===== config.mk =====
export PLATFORM = ihp-sg13g2
export DESIGN_NAME = multicycle_controller
export DESIGN_NICKNAME = d
export VERILOG_FILES = /design/src/rtl/multicycle_controller.sv
export SDC_FILE = /design/constraint.sdc
export NUM_CORES = 1
export LEC_CHECK = 0
export ABC_AREA = 1
export BUFFER_PORTS_ARGS = -buffer_cell sg13g2_buf_4
export CAP_MARGIN = 20
export CORE_AREA = 35 35 98 101
export CTS_CLUSTER_DIAMETER = 60
export DETAILED_ROUTE_END_ITERATION = 10
export DIE_AREA = 0 0 133 136
export GPL_TIMING_DRIVEN = 0
export HOLD_SLACK_MARGIN = 0.06
export MAX_ROUTING_LAYER = Metal4
export PLACE_DENSITY = 0.74
export SLEW_MARGIN = 20
export SYNTH_ARGS = -nofsm -noshare
export SYNTH_HDL_FRONTEND = slang
export SYNTH_SLANG_ARGS = --single-unit

===== constraint.sdc =====
create_clock -name clk -period 0.8 [get_ports clk]
set_input_delay 0.04 -clock clk [delete_from_list [all_inputs] [get_ports clk]]
set_output_delay 0.04 -clock clk [all_outputs]
set_load 0.005 [all_outputs]

===== src/rtl/multicycle_controller.sv =====
// Multicycle sequencer: walks each instruction through fetch/decode/execute/memory/writeback,
// owns the NZCV flags and condition evaluation, and drives every datapath select and enable.
module multicycle_controller (
   input  logic       clk,
   input  logic       reset,
   input  logic [3:0] Cond,
   input  logic [1:0] Op,
   input  logic [5:0] Funct,
   input  logic [3:0] RD,
   input  logic [3:0] ALUFlags,
   output logic       PCWrite,
   output logic       RegWrite,
   output logic       MemWrite,
   output logic       IRWrite,
   output logic       AdrSrc,
   output logic       ALUSrcA,
   output logic [1:0] ALUSrcB,
   output logic [1:0] ResultSrc,
   output logic [1:0] ImmSrc,
   output logic [1:0] RegSrc,
   output logic [3:0] ALUControl,
   output logic [3:0] State,
   output logic       Undef
);

   typedef enum logic [3:0] {
      S_FETCH    = 4'd0,
      S_DECODE   = 4'd1,
      S_MEMADR   = 4'd2,
      S_MEMREAD  = 4'd3,
      S_MEMWB    = 4'd4,
      S_MEMWRITE = 4'd5,
      S_EXECUTER = 4'd6,
      S_EXECUTEI = 4'd7,
      S_ALUWB    = 4'd8,
      S_BRANCH   = 4'd9
   } state_t;

   state_t     state, next_state;
   logic [3:0] flags;
   logic       cond_ex_reg;
   logic       cond_ex;
   logic [3:0] alu_op;
   logic       no_write;
   logic       upd_nz, upd_cv, is_cmp;
   logic       pc_w, reg_w, mem_w, ir_w;
   logic       is_exec;

   always_comb begin
      cond_ex = 1'b0;
      case (Cond)
         4'b0000: cond_ex = flags[2];
         4'b0001: cond_ex = ~flags[2];
         4'b0010: cond_ex = flags[1];
         4'b0011: cond_ex = ~flags[1];
         4'b0100: cond_ex = flags[3];
         4'b0101: cond_ex = ~flags[3];
         4'b0110: cond_ex = flags[0];
         4'b0111: cond_ex = ~flags[0];
         4'b1000: cond_ex = flags[1] & ~flags[2];
         4'b1001: cond_ex = ~flags[1] | flags[2];
         4'b1010: cond_ex = (flags[3] == flags[0]);
         4'b1011: cond_ex = (flags[3] != flags[0]);
         4'b1100: cond_ex = ~flags[2] & (flags[3] == flags[0]);
         4'b1101: cond_ex = flags[2] | (flags[3] != flags[0]);
         4'b1110: cond_ex = 1'b1;
         default: cond_ex = 1'b0;
      endcase
   end

   // Unrecognised commands compute ADD but neither write back nor touch the flags.
   always_comb begin
      alu_op   = 4'b0000;
      no_write = 1'b0;
      upd_nz   = 1'b1;
      upd_cv   = 1'b0;
      is_cmp   = 1'b0;
      case (Funct[4:1])
         4'b0100: upd_cv = 1'b1;
         4'b0010: begin alu_op = 4'b0001; upd_cv = 1'b1; end
         4'b0000: alu_op = 4'b0010;
         4'b1100: alu_op = 4'b0011;
         4'b1010: begin alu_op = 4'b0001; upd_cv = 1'b1; no_write = 1'b1; is_cmp = 1'b1; end
         default: begin no_write = 1'b1; upd_nz = 1'b0; end
      endcase
   end

   always_comb begin
      pc_w       = 1'b0;
      reg_w      = 1'b0;
      mem_w      = 1'b0;
      ir_w       = 1'b0;
      AdrSrc     = 1'b0;
      ALUSrcA    = 1'b0;
      ALUSrcB    = 2'b00;
      ResultSrc  = 2'b00;
      ALUControl = 4'b0000;
      Undef      = 1'b0;
      next_state = S_FETCH;
      case (state)
         S_FETCH: begin
            ir_w = 1'b1; pc_w = 1'b1; ALUSrcA = 1'b1; ALUSrcB = 2'b10; ResultSrc = 2'b10;
            next_state = S_DECODE;
         end
         S_DECODE: begin
            ALUSrcA = 1'b1; ALUSrcB = 2'b10; ResultSrc = 2'b10;
            case (Op)
               2'b01:   next_state = S_MEMADR;
               2'b00:   next_state = Funct[5] ? S_EXECUTEI : S_EXECUTER;
               2'b10:   next_state = S_BRANCH;
               default: begin Undef = 1'b1; next_state = S_FETCH; end
            endcase
         end
         S_MEMADR: begin
            ALUSrcB = 2'b01;
            next_state = Funct[0] ? S_MEMREAD : S_MEMWRITE;
         end
         S_MEMREAD: begin AdrSrc = 1'b1; next_state = S_MEMWB; end
         S_MEMWB: begin
            ResultSrc = 2'b01;
            if (RD == 4'hF) pc_w = cond_ex_reg;
            else            reg_w = cond_ex_reg;
         end
         S_MEMWRITE: begin AdrSrc = 1'b1; mem_w = cond_ex_reg; end
         S_EXECUTER: begin ALUControl = alu_op; next_state = S_ALUWB; end
         S_EXECUTEI: begin ALUSrcB = 2'b01; ALUControl = alu_op; next_state = S_ALUWB; end
         S_ALUWB: begin
            if (!no_write) begin
               if (RD == 4'hF) pc_w = cond_ex_reg;
               else            reg_w = cond_ex_reg;
            end
         end
         S_BRANCH: begin
            ALUSrcB = 2'b01; ResultSrc = 2'b10; pc_w = cond_ex_reg;
         end
         default: next_state = S_FETCH;
      endcase
   end

   assign is_exec = (state == S_EXECUTER) || (state == S_EXECUTEI);

   // Condition is frozen at decode, so a flag-setting op's own writeback uses the old flags.
   always_ff @(posedge clk) begin
      if (reset) begin
         state       <= S_FETCH;
         flags       <= 4'b0000;
         cond_ex_reg <= 1'b0;
      end else begin
         state <= next_state;
         if (state == S_DECODE) cond_ex_reg <= cond_ex;
         if (is_exec && cond_ex_reg && (Funct[0] || is_cmp)) begin
            if (upd_nz) flags[3:2] <= ALUFlags[3:2];
            if (upd_cv) flags[1:0] <= ALUFlags[1:0];
         end
      end
   end

   assign PCWrite  = pc_w & ~reset;
   assign RegWrite = reg_w & ~reset;
   assign MemWrite = mem_w & ~reset;
   assign IRWrite  = ir_w & ~reset;
   assign ImmSrc   = Op;
   assign RegSrc   = {(Op == 2'b01) & ~Funct[0], (Op == 2'b10)};
   assign State    = state;

endmodule


Word-level counts from Yosys, hierarchy flattened:

Cells that the tools add are included.

* register bits after elaboration: 9
* logic and storage cells: 95

* bitwise operators: 15
* reduce and logical (&&, ||, !) cells: 20
* multiplexer cells: 24
* eq/ne operators: 32

Operators with widths (count)
* == test 4 bit, second input constant: 12
* == test 4 x 3 -> 1 bit, second input constant: 9
* == test 4 x 2 -> 1 bit, second input constant: 5
* one-hot mux 4 bit (5 select lines): 1
* one-hot mux 1 bit (15 select lines): 1
* 2-to-1 mux 1 bit: 14
* logical NOT 4 bit: 3
* one-hot mux 4 bit (3 select lines): 1
* OR reduction 3 bit: 4
* == test 4 x 1 -> 1 bit, second input constant: 2
* one-hot mux 2 bit (2 select lines): 2
* OR reduction 2 bit: 4
* AND 1 bit: 7
* NOT 1 bit: 6
* one-hot mux 2 bit (3 select lines): 1
* OR reduction 5 bit: 1
* 2-to-1 mux 4 bit: 1
* one-hot mux 1 bit (4 select lines): 1
* AND reduction 2 bit: 2
* OR reduction 4 bit: 1
* 2-to-1 mux 3 bit: 1
* == test 2 x 1 -> 1 bit, second input constant: 1
* == test 2 bit, second input constant: 1
* logical AND 1 bit: 2
* other kinds (6): 8

Longest topological paths before layout:

Gate-level depths: netlist of run 1.

* depth in word-level cells: 5
* mapped depth: 9
* gate-level depth less buffers: 9

Least setup slack after synthesis of run 1:

No wires, ideal clock.

* kind: register to register
* start point: register state[2], in the netlist State[2]
* end point: register flags[0]
* path slack: -0.096 ns
* cell stages (with the launch flop): 8
* buffers on the path: 0
* library setup time: 0.119 ns
* arrival time: 0.777 ns
* clock period less this slack: 0.896 ns
* required time: 0.681 ns
* cells stage by stage: dfrbpq_1 -> inv_4 -> nor2_2 -> nand2_2 -> nor3_2 -> and2_1 -> nor2_1 -> nor2_2

* word-level cells in the longest chain between the ends: 5
* elaborated cells on any way between the ends: 6

Ends and longest elaborated chain
* start: declaration: RTL line 39 `state_t state, next_state;`
* start signal: assignment: RTL line 149 `state <= next_state;`
* == test 4 x 3 -> 1 bit: RTL line 140 `assign is_exec = (state == S_EXECUTER) || (state == S_EXECUTEI);`
* logical OR 1 bit *: RTL line 140
* logical AND 1 bit * (2 in a row): RTL line 151 `if (is_exec && cond_ex_reg && (Funct[0] || is_cmp)) begin`
* AND reduction 2 bit (no line) *
* end signal: assignment: RTL line 153 `if (upd_cv) flags[1:0] <= ALUFlags[1:0];`
* end: declaration: RTL line 40 `logic [3:0] flags;`

Mark *: on every way between the ends. The rest lies on a longest branch, timed or not.
A chain may end at the register's enable or synchronous reset.

Worst setup path in the final report of run 1:

* start point: register state[2], in the netlist State[2]
* end point: output port RegWrite

* word-level cells in the longest chain between the ends: 3
* elaborated cells on any way between the ends: 4

Ends and longest elaborated chain
* == test 4 bit / == test 4 x 3 -> 1 bit (equally long branches): RTL line 100 `case (state)`
* one-hot mux 1 bit (2 select lines) *: RTL line 100
* AND 1 bit *: RTL line 159 `assign RegWrite = reg_w & ~reset;`
* end: declaration: RTL line 12 `output logic RegWrite,`

Marks and branches as above.

==> impl_results.md, run 1 <==
* Achievable Freq at 0.9641 GHz
* Max VDD drop at 0.005270 V
* Top cell type's share of synthesized area at between 20 and 30%
* Fin. max-slew vios at 0
* Design area at 0.002575 mm²
* Top post-synthesis cells by area: dfrbpq_1 (28%), nand2_1 (13%), inv_1 (8.3%), a21oi_1 (7.5%), nand3_1 (7.5%)
* Initial antenna violation count at 0
* Largest net degree at the start of global routing at 9
* Detailed Route WL at 5.430 mm
* WHS at roughly 0.055 ns
* Layout fillers at 209
* Overall Global Routing Usage at 5.452%
* Max_slew headroom at 90.91%
* Dpl cell area at between 0.002 and 0.0025 mm²
* Setup ws final at -0.2372 ns
* Area taken by multi-input logic gates at 992.5 µm²
* Clock power frac at a little over an eighth
* Fin crit share at 129.7%
* Max stage delay on crit path at 0.24 ns
* Pre-CTS WS at -0.2094 ns
* Reg2Reg Launch Point: State[2]$_SDFF_PP0_
* Flops & latches, synth at 9
* Share of post-route cells with drive strength above 1 at 40.18%
* Worst-skew pair later-pin latency at 0.16 ns
* Worst EP arrival at 1.00 ns
* Synth Instances at between 100 and 150
* Synth cell types at 23
* Syn-to-layout area delta at 64.24%
* Worst-Margin Slew at 0.2279 ns
* Total net switching power at ~0.35 mW
* # diodes at 0
* RSZ-0062 raised after global routing: true
* N_taps at 0
* Clk sinks at 9
* Remaining DRCs at 0
* PD cells at just over 500 mW/mm²
* Die area at between 0.015 and 0.02 mm²
* HP Start: ALUFlags[3]
* Commonest cells after routing, fill and taps aside: buf_4 (40), nand2_1 (26), inv_1 (22)
* First-pass GRT wire length at 7.819 mm
* Commonest non-fill, non-tap cell in the layout: buf_4
* Finished Core Util at 67.70%
* Drt via density at 5.165
* Pins over their fanout limit at 0
* Delay-heaviest family, CP: simple AND/OR/NAND/NOR gates
* Seq/Total Area, Yosys at 28.13%
* GRT overflow at 0
* Leading area contributor after synthesis: dfrbpq_1
* Power Internal at 0.9733 mW
* Port Buffers at 42
* YS warnings at 1
* Crit-path cells: inv_4, nor2_2, inv_2, a21oi_2, nand2_1, nor2_2, buf_4
* HP Class: in -> reg
* Final GP Congestion at 0.6458
* Sequential share of power at 50.3%
* Number of instances in the placed design at just under 200
* Critical path buffers and inverters at 3
* Startpoint types: register
* Sum of negative setup slack at -3.801 ns
* Vias in the first global route at 1135
* Synthesized area at 0.001568 mm²
* Detail Placement HPWL at about 4.3 mm
* CTS buffer count at 3
* Core area at about 0.0038 mm²
* Critical path startpoint: State[2]$_SDFF_PP0_
* Setup crit end kind: primary output
* Final setup fails at 21
* Die X at 133 µm
* Max Cap Viol at 0
* Cell Rows at 16
* Sw frac at 26.36%
* Final Hold Vio Count at 0
* Min cycle time layout at 1.037 ns
* Antenna-violating nets left at 0
* Starting Density at 41.22%
* Clock Tree Buf Depth at 2
* Worst Clk Skew at roughly 0.0084 ns
* Vias at between 1000 and 1500
* Final instance count without filler cells at between 200 and 250
* Seq. cell area at 448.2 µm²
* CTS Root Buffer Type: buf_2
* Failing checks: negative setup slack
* Final Power at between 1 and 1.5 mW
* Top cell by count, worst path: nor2_2
* I/O Pins at 45
* DR pass1 iterations at 4
* Logic pwr share at 36.0%
* CP max FO at 4
* Nets at 247
* WP data required at about 0.76 ns
* Die height at 136 µm
* Status: finished, violations left
* DRT iter0 DRCs at 63
* Average wire per standard cell at 24.24 µm
* TritonCTS clock tree: done
* CTS H-Tree Depth at 1
* P_leak at 93.42 nW
* Post-Syn Area per Cell at 10.66 µm²
* Crit-path slowest cell: dfrbpq_2
* Clock slew seen by the registers of the worst setup and hold paths at 0.06 ns
* Path type of the worst setup path: reg -> out
[logic make-up after synthesis]
logic type             after synthesis  share of synthesized area, %
flip-flops                           9                         28.13
buffers and inverters               32                         12.27
other                                2                        0.9259
AO/OA/AOI/OAI                       19                         11.34
AND/OR/NAND/NOR                     85                         47.34
[synth_stat cells, drive strengths merged]
cell    number
dfrbpq       9
tielo        1
nand3b       2
and2         1
nand2b       3
nand2       33
a21oi       14
and4         1
buf          5
nor3         7
nor2        21
tiehi        1
nor2b        3
o21ai        5
inv         27
nand3       13
nand4        1
[tightest hold or removal path, delay by kind of cell]
| kind | cells | cell delay [ns] |
|---|---|---|
| buffers and inverters | 1 | 0.06 |
| AND/OR/NAND/NOR | 1 | 0.03 |
| AO/OA/AOI/OAI | 1 | 0.06 |
[area by class of cell]
class                      count  area share [%]
buffer                         5           1.480
timing repair buffer          64           31.78
multi-input combinational    104           38.55
sequential                     9           17.41
clock inverter                 1          0.2114
clock buffer                   3           1.057
inverter                      27           6.413
tie                           11           3.101
[power by group through the flow]
stage / registers [mW] / clock network, mW / logic [mW]
2_1_floorplan: 0.675 / 0 / 0.165
3_3_place_gp: 0.684 / 0 / 0.370
3_5_place_dp: 0.671 / 0 / 0.395
4_1_cts: 0.662 / 0.184 / 0.450
5_1_grt: 0.666 / 0.194 / 0.521
6_report: 0.665 / 0.181 / 0.476
[final timing paths]
kind	end	slack, ns	depth (start not counted)
worst max-delay path	RegWrite	-0.24	7
worst min-delay path	flags[3]$_SDFFE_PP0P_	0.05	3
worst max register to register	flags[1]$_SDFFE_PP0P_	-0.23	7
worst min register to register	flags[2]$_SDFFE_PP0P_	0.33	2
[metal layers]
metal / global-route usage [%] / routed length [µm]
Metal2: 10.34 / 3076
Metal3: 5.726 / 2103
Metal4: 0.2028 / 250
Metal5: - / 0
[repair_timing]
action | in CTS | in global routing
hold buffers | 1 | 0
endpoints found under the setup margin | 21 | 22
resized for setup | 22 | 10
hold endpoints to repair | 2 | 0
setup buffers | 16 | 6
pin swaps | 14 | 14
No activity file was read; power rests on OpenSTA's default activity.
==> run 2: changes to the inputs <==
--- a/config.mk
+++ b/config.mk
@@ -16,6 +16,7 @@
 export HOLD_SLACK_MARGIN = 0.06
 export MAX_ROUTING_LAYER = Metal4
 export PLACE_DENSITY = 0.74
+export SETUP_SLACK_MARGIN = 0.1
 export SLEW_MARGIN = 20
 export SYNTH_ARGS = -nofsm -noshare
 export SYNTH_HDL_FRONTEND = slang
==> impl_results.md, run 2 (synthesis results as in run 1) <==
* Clock slew seen by the registers of the worst setup and hold paths at 0.06 ns (about the same)
* Vias at 1164 (+0.61%)
* Starting Density at 41.22% (unchanged)
* Overall Global Routing Usage at 5.359% (-0.092 points)
* Share of post-route cells with drive strength above 1 at 42.54% (+2.4 points)
* CTS Root Buffer Type: buf_2
* Max Cap Viol at 0 (unchanged)
* Pins over their fanout limit at 0 (unchanged)
* Detail Placement HPWL at 4.321 mm (about the same)
* # diodes at 0 (unchanged)
* Port Buffers at 42 (unchanged)
* Commonest cells after routing, fill and taps aside: buf_4 (38), nand2_1 (24), inv_1 (21)
* CTS H-Tree Depth at 1 (unchanged)
* Status: finished, violations left
* Startpoint types: register
* Remaining DRCs at 0 (unchanged)
* Setup ws final at -0.2270 ns (+0.01026 ns)
* WHS at 0.06086 ns (+0.005922 ns)
* HP Class: in -> reg
* Final setup fails at 22 (+4.8%)
* Largest net degree at the start of global routing at 9 (unchanged)
* Min cycle time layout at 1.027 ns (-0.01026 ns)
* Clk sinks at 9 (unchanged)
* Dpl cell area at 0.002253 mm² (unchanged)
* Detailed Route WL at 5.597 mm (+3.1%)
* Sum of negative setup slack at -3.120 ns (+0.6805 ns)
* Drt via density at 5.105 (-1.2%)
* DR pass1 iterations at 4 (unchanged)
* Layout fillers at 195 (-6.7%)
* Fin crit share at 128.4% (-1.3 points)
* Core area at 0.003803 mm² (unchanged)
* Path type of the worst setup path: reg -> out
* Average wire per standard cell at 24.55 µm (+1.3%)
* Die area at 0.01809 mm² (unchanged)
* Design area at 0.002658 mm² (+3.2%)
* Final Hold Vio Count at 0 (unchanged)
* Die height at 136 µm (unchanged)
* DRT iter0 DRCs at 94 (+49%)
* Worst Clk Skew at 0.006841 ns (-0.001522 ns)
* First-pass GRT wire length at 7.668 mm (-1.9%)
* Max VDD drop at 0.005714 V (+8.4%)
* Worst EP arrival at 0.99 ns (about the same)
* Vias in the first global route at 1117 (-1.6%)
* Failing checks: negative setup slack
* Initial antenna violation count at 0 (unchanged)
* Setup crit end kind: primary output
* WP data required at 0.76 ns (about the same)
* Die X at 133 µm (unchanged)
* Worst-skew pair later-pin latency at 0.16 ns (about the same)
* PD cells at 516.9 mW/mm² (+0.68%)
* Final GP Congestion at 0.6458 (unchanged)
* Fin. max-slew vios at 0 (unchanged)
* Finished Core Util at 69.90% (+2.2 points)
* Syn-to-layout area delta at 69.56%
* P_leak at 93.41 nW (about the same)
* Cell Rows at 16 (unchanged)
* Antenna-violating nets left at 0 (unchanged)
* Clock Tree Buf Depth at 2 (unchanged)
* TritonCTS clock tree: done
* CP max FO at 4 (unchanged)
* N_taps at 0 (unchanged)
* I/O Pins at 45 (unchanged)
* GRT overflow at 0 (unchanged)
* Nets at 251 (+1.6%)
* Commonest non-fill, non-tap cell in the layout: buf_4
* Max_slew headroom at 91.41% (+0.49 points)
* Achievable Freq at 0.9738 GHz (+1.0%)
* Worst-Margin Slew at 0.2155 ns (-0.01238 ns)
* CTS buffer count at 3 (unchanged)
* RSZ-0062 raised after global routing: true
-- run 2: stage by stage --
stage	total power, mW	setup slack, ns	instances
4_1_cts	1.316	-0.2012	219
3_5_place_dp	1.067	-0.2091	199
6_report	1.374	-0.2270	228
2_1_floorplan	0.8396	-0.04359	156
3_3_place_gp	1.054	-0.1528	198
5_1_grt	1.432	-0.3043	228
-- run 2: cell type report --
class	count	area, µm²	area share, %
Clock inverter	1	5.443	0.2048
Inverter	27	163.3	6.143
Tie cell	11	79.83	3.003
Multi-Input combinational cell	104	999.7	37.61
Sequential cell	9	448.2	16.86
Timing Repair Buffer	68	896.3	33.72
Buffer	5	38.10	1.433
Clock buffer	3	27.22	1.024
-- run 2: repair_timing --
action                     4_1_cts  5_1_grt
setup buffers                   14        9
hold buffers                     2        0
resized for setup               21       15
hold endpoints to repair         3        0
setup endpoints to repair       23       22
pin swaps                        9       11
-- run 2: power by group --
part / total, mW / internal [mW] / switching (mW)
registers: 0.667 / 0.646 / 0.0208
clock network: 0.185 / 0.0785 / 0.106
logic: 0.522 / 0.282 / 0.240
total: 1.37 / 1.01 / 0.367
-- run 2: worst max-delay path, stage by stage, from the launching register on --
cell	delay, ns
dfrbpq_2	0.24
inv_4	0.04
nor2_2	0.10
nand2_2	0.09
buf_2	0.10
inv_2	0.04
nand2_2	0.05
nand3_1	0.06
buf_4	0.11
-- run 2: final timing paths --
path	startpoint	end	slack (ns)	cells past startpoint
worst max-delay path	State[2]$_SDFF_PP0_	ALUSrcB[0]	-0.23	8
worst min register to register	flags[2]$_SDFFE_PP0P_	flags[2]$_SDFFE_PP0P_	0.33	2
worst min-delay path	ALUFlags[3]	flags[3]$_SDFFE_PP0P_	0.06	3
worst max register to register	State[2]$_SDFF_PP0_	flags[0]$_SDFFE_PP0P_	-0.19	8
-- run 2: per-layer routing --
metal / global-route usage [%] / share of wire, % / routed length, µm
Metal2: 10.29 / 56 / 3160
Metal3: 5.687 / 38 / 2144
Metal4: 0 / 5.2 / 292
Metal5: - / 0 / 0
==> run 3: changes to the inputs <==
==> constraint.sdc (replaced) <==
create_clock -name clk -period 0.8 [get_ports clk]
set_input_delay 0.12 -clock clk [delete_from_list [all_inputs] [get_ports clk]]
set_output_delay 0.12 -clock clk [all_outputs]
set_load 0.005 [all_outputs]
==> impl_results.md, run 3 (synthesis results as in run 1) <==
* P_leak at 97.68 nW (+4.6%)
* Clock slew seen by the registers of the worst setup and hold paths at 0.06 ns (about the same)
* Max VDD drop at 0.005450 V (-4.6%)
* Nets at 242 (-3.6%)
* Die X at 133 µm (unchanged)
* WP data required at 0.68 ns (-0.08 ns)
* # diodes at 0 (unchanged)
* Setup crit end kind: primary output
* Final setup fails at 22 (unchanged)
* Share of post-route cells with drive strength above 1 at 45.21% (+2.7 points)
* Commonest cells after routing, fill and taps aside: buf_4 (39), nand2_1 (23), inv_1 (21)
* Overall Global Routing Usage at 5.136% (-0.22 points)
* CTS Root Buffer Type: buf_2
* Worst-skew pair later-pin latency at 0.16 ns (about the same)
* N_taps at 0 (unchanged)
* Seq. cell area at 446.3 µm² (-0.40%)
* Remaining DRCs at 0 (unchanged)
* Final Power at 1.385 mW (+0.82%)
* Status: finished, violations left
* Detailed Route WL at 5.314 mm (-5.1%)
* Core area at 0.003803 mm² (unchanged)
* TritonCTS clock tree: done
* Number of instances in the placed design at 199 (unchanged)
* Drt via density at 5.169 (+1.2%)
* Cell Rows at 16 (unchanged)
* CTS buffer count at 3 (unchanged)
* I/O Pins at 45 (unchanged)
* Average wire per standard cell at 24.26 µm (-1.2%)
* Max Cap Viol at 0 (unchanged)
* Fin crit share at 139.7% (+11 points)
* Vias in the first global route at 1091 (-2.3%)
* Max stage delay on crit path at 0.24 ns (about the same)
* Crit-path slowest cell: dfrbpq_2
* Clk sinks at 9 (unchanged)
* Worst EP arrival at 1.00 ns (about the same)
* Port Buffers at 42 (unchanged)
* Worst Clk Skew at 0.005113 ns (-0.001728 ns)
* Achievable Freq at 0.8948 GHz (-8.1%)
* RSZ-0062 raised after global routing: true
* Die height at 136 µm (unchanged)
* Number of hold buffers added after CTS at 0 (-2)
* Pins over their fanout limit at 0 (unchanged)
* Dpl cell area at 0.002253 mm² (unchanged)
* HP Class: in -> reg
* Die area at 0.01809 mm² (unchanged)
* Starting Density at 41.22% (unchanged)
* Final GP Congestion at 0.6458 (unchanged)
* DRT iter0 DRCs at 91 (-3.2%)
* Antenna-violating nets left at 0 (unchanged)
* Crit-path cells: inv_4, nor2_2, inv_2, a21oi_2, nand2_2, nand2_2, nand2_2, nand2b_1, buf_4
* GRT overflow at 0 (unchanged)
* Worst-Margin Slew at 0.2617 ns (+0.04625 ns)
* Final instance count without filler cells at 219 (-3.9%)
* Failing checks: negative setup slack
* Clock Tree Buf Depth at 2 (unchanged)
* Area taken by multi-input logic gates at 0.001027 mm² (+2.7%)
* Startpoint types: register
* Layout fillers at 190 (-2.6%)
* CTS H-Tree Depth at 1 (unchanged)
* CP max FO at 4 (unchanged)
* Min cycle time layout at 1.118 ns (+0.09057 ns)
* PD cells at 530.6 mW/mm² (+2.6%)
* Design area at 0.002611 mm² (-1.8%)
* Initial antenna violation count at 0 (unchanged)
* DR pass1 iterations at 4 (unchanged)
* Pre-CTS WS at -0.2031 ns (+0.006007 ns)
* Vias at 1132 (-2.7%)
* Path type of the worst setup path: reg -> out
* Setup ws final at -0.3175 ns (-0.09057 ns)
* Detail Placement HPWL at 4.264 mm (-1.3%)
* First-pass GRT wire length at 7.394 mm (-3.6%)
* Final Hold Vio Count at 0 (unchanged)
* Syn-to-layout area delta at 66.55%
* Fin. max-slew vios at 0 (unchanged)
* Finished Core Util at 68.65% (-1.2 points)
* Max_slew headroom at 89.56% (-1.8 points)
* Commonest non-fill, non-tap cell in the layout: buf_4
* Top cell by count, worst path: nand2_2
* Largest net degree at the start of global routing at 9 (unchanged)
-- run 3: final timing paths --
kind	start	to	slack [ns]	cells after the start
max	State[2]$_SDFF_PP0_	PCWrite	-0.32	9
min	reset	flags[3]$_SDFFE_PP0P_	0.1	2
max reg2reg	State[3]$_SDFF_PP0_	State[2]$_SDFF_PP0_	-0.30	11
min reg2reg	flags[2]$_SDFFE_PP0P_	flags[2]$_SDFFE_PP0P_	0.33	2
-- run 3: report_power, final --
| group | switching (mW) | internal, mW |
|---|---|---|
| clock network | 0.104 | 0.0784 |
| registers | 0.0221 | 0.644 |
| logic | 0.245 | 0.292 |
| total | 0.371 | 1.01 |
-- run 3: area by class of cell --
class,instances,share of cell area [%]
multi-input combinational,104,39.33
inverter,27,6.671
timing repair buffer,59,31.13
clock buffer,3,1.042
sequential,9,17.10
buffer,5,1.459
clock inverter,1,0.2085
tie,11,3.058
-- run 3: metal layers --
layer	up-vias	part of all wire (%)	wire, µm	GRT usage, %
Metal1	600	-	-	-
Metal2	507	59	3131	9.584
Metal3	25	39	2085	5.667
Metal4	0	1.8	97	0
Metal5	-	0	0	-
-- run 3: repair_timing --
action                                  in CTS  in global routing
setup buffers                               11                  5
endpoints found under the setup margin      23                 23
pin swaps                                   13                 10
resized for setup                           23                 20
-- run 3: worst max-delay path: cells and delay by family, from the launching register on --
family / cells / cell delay, ns
flip-flops: 1 / 0.24
buffers and inverters: 3 / 0.19
AO/OA/AOI/OAI: 1 / 0.11
AND/OR/NAND/NOR: 5 / 0.31
-- run 3: stage by stage --
stage	hold slack, ns	setup TNS [ns]
global route	0.09716	-6.462
CTS	0.09494	-3.977
detailed placement	0.2702	-1.876
finish	0.09756	-5.440
global placement	0.2666	-1.291
floorplan	0.1727	-0.1854
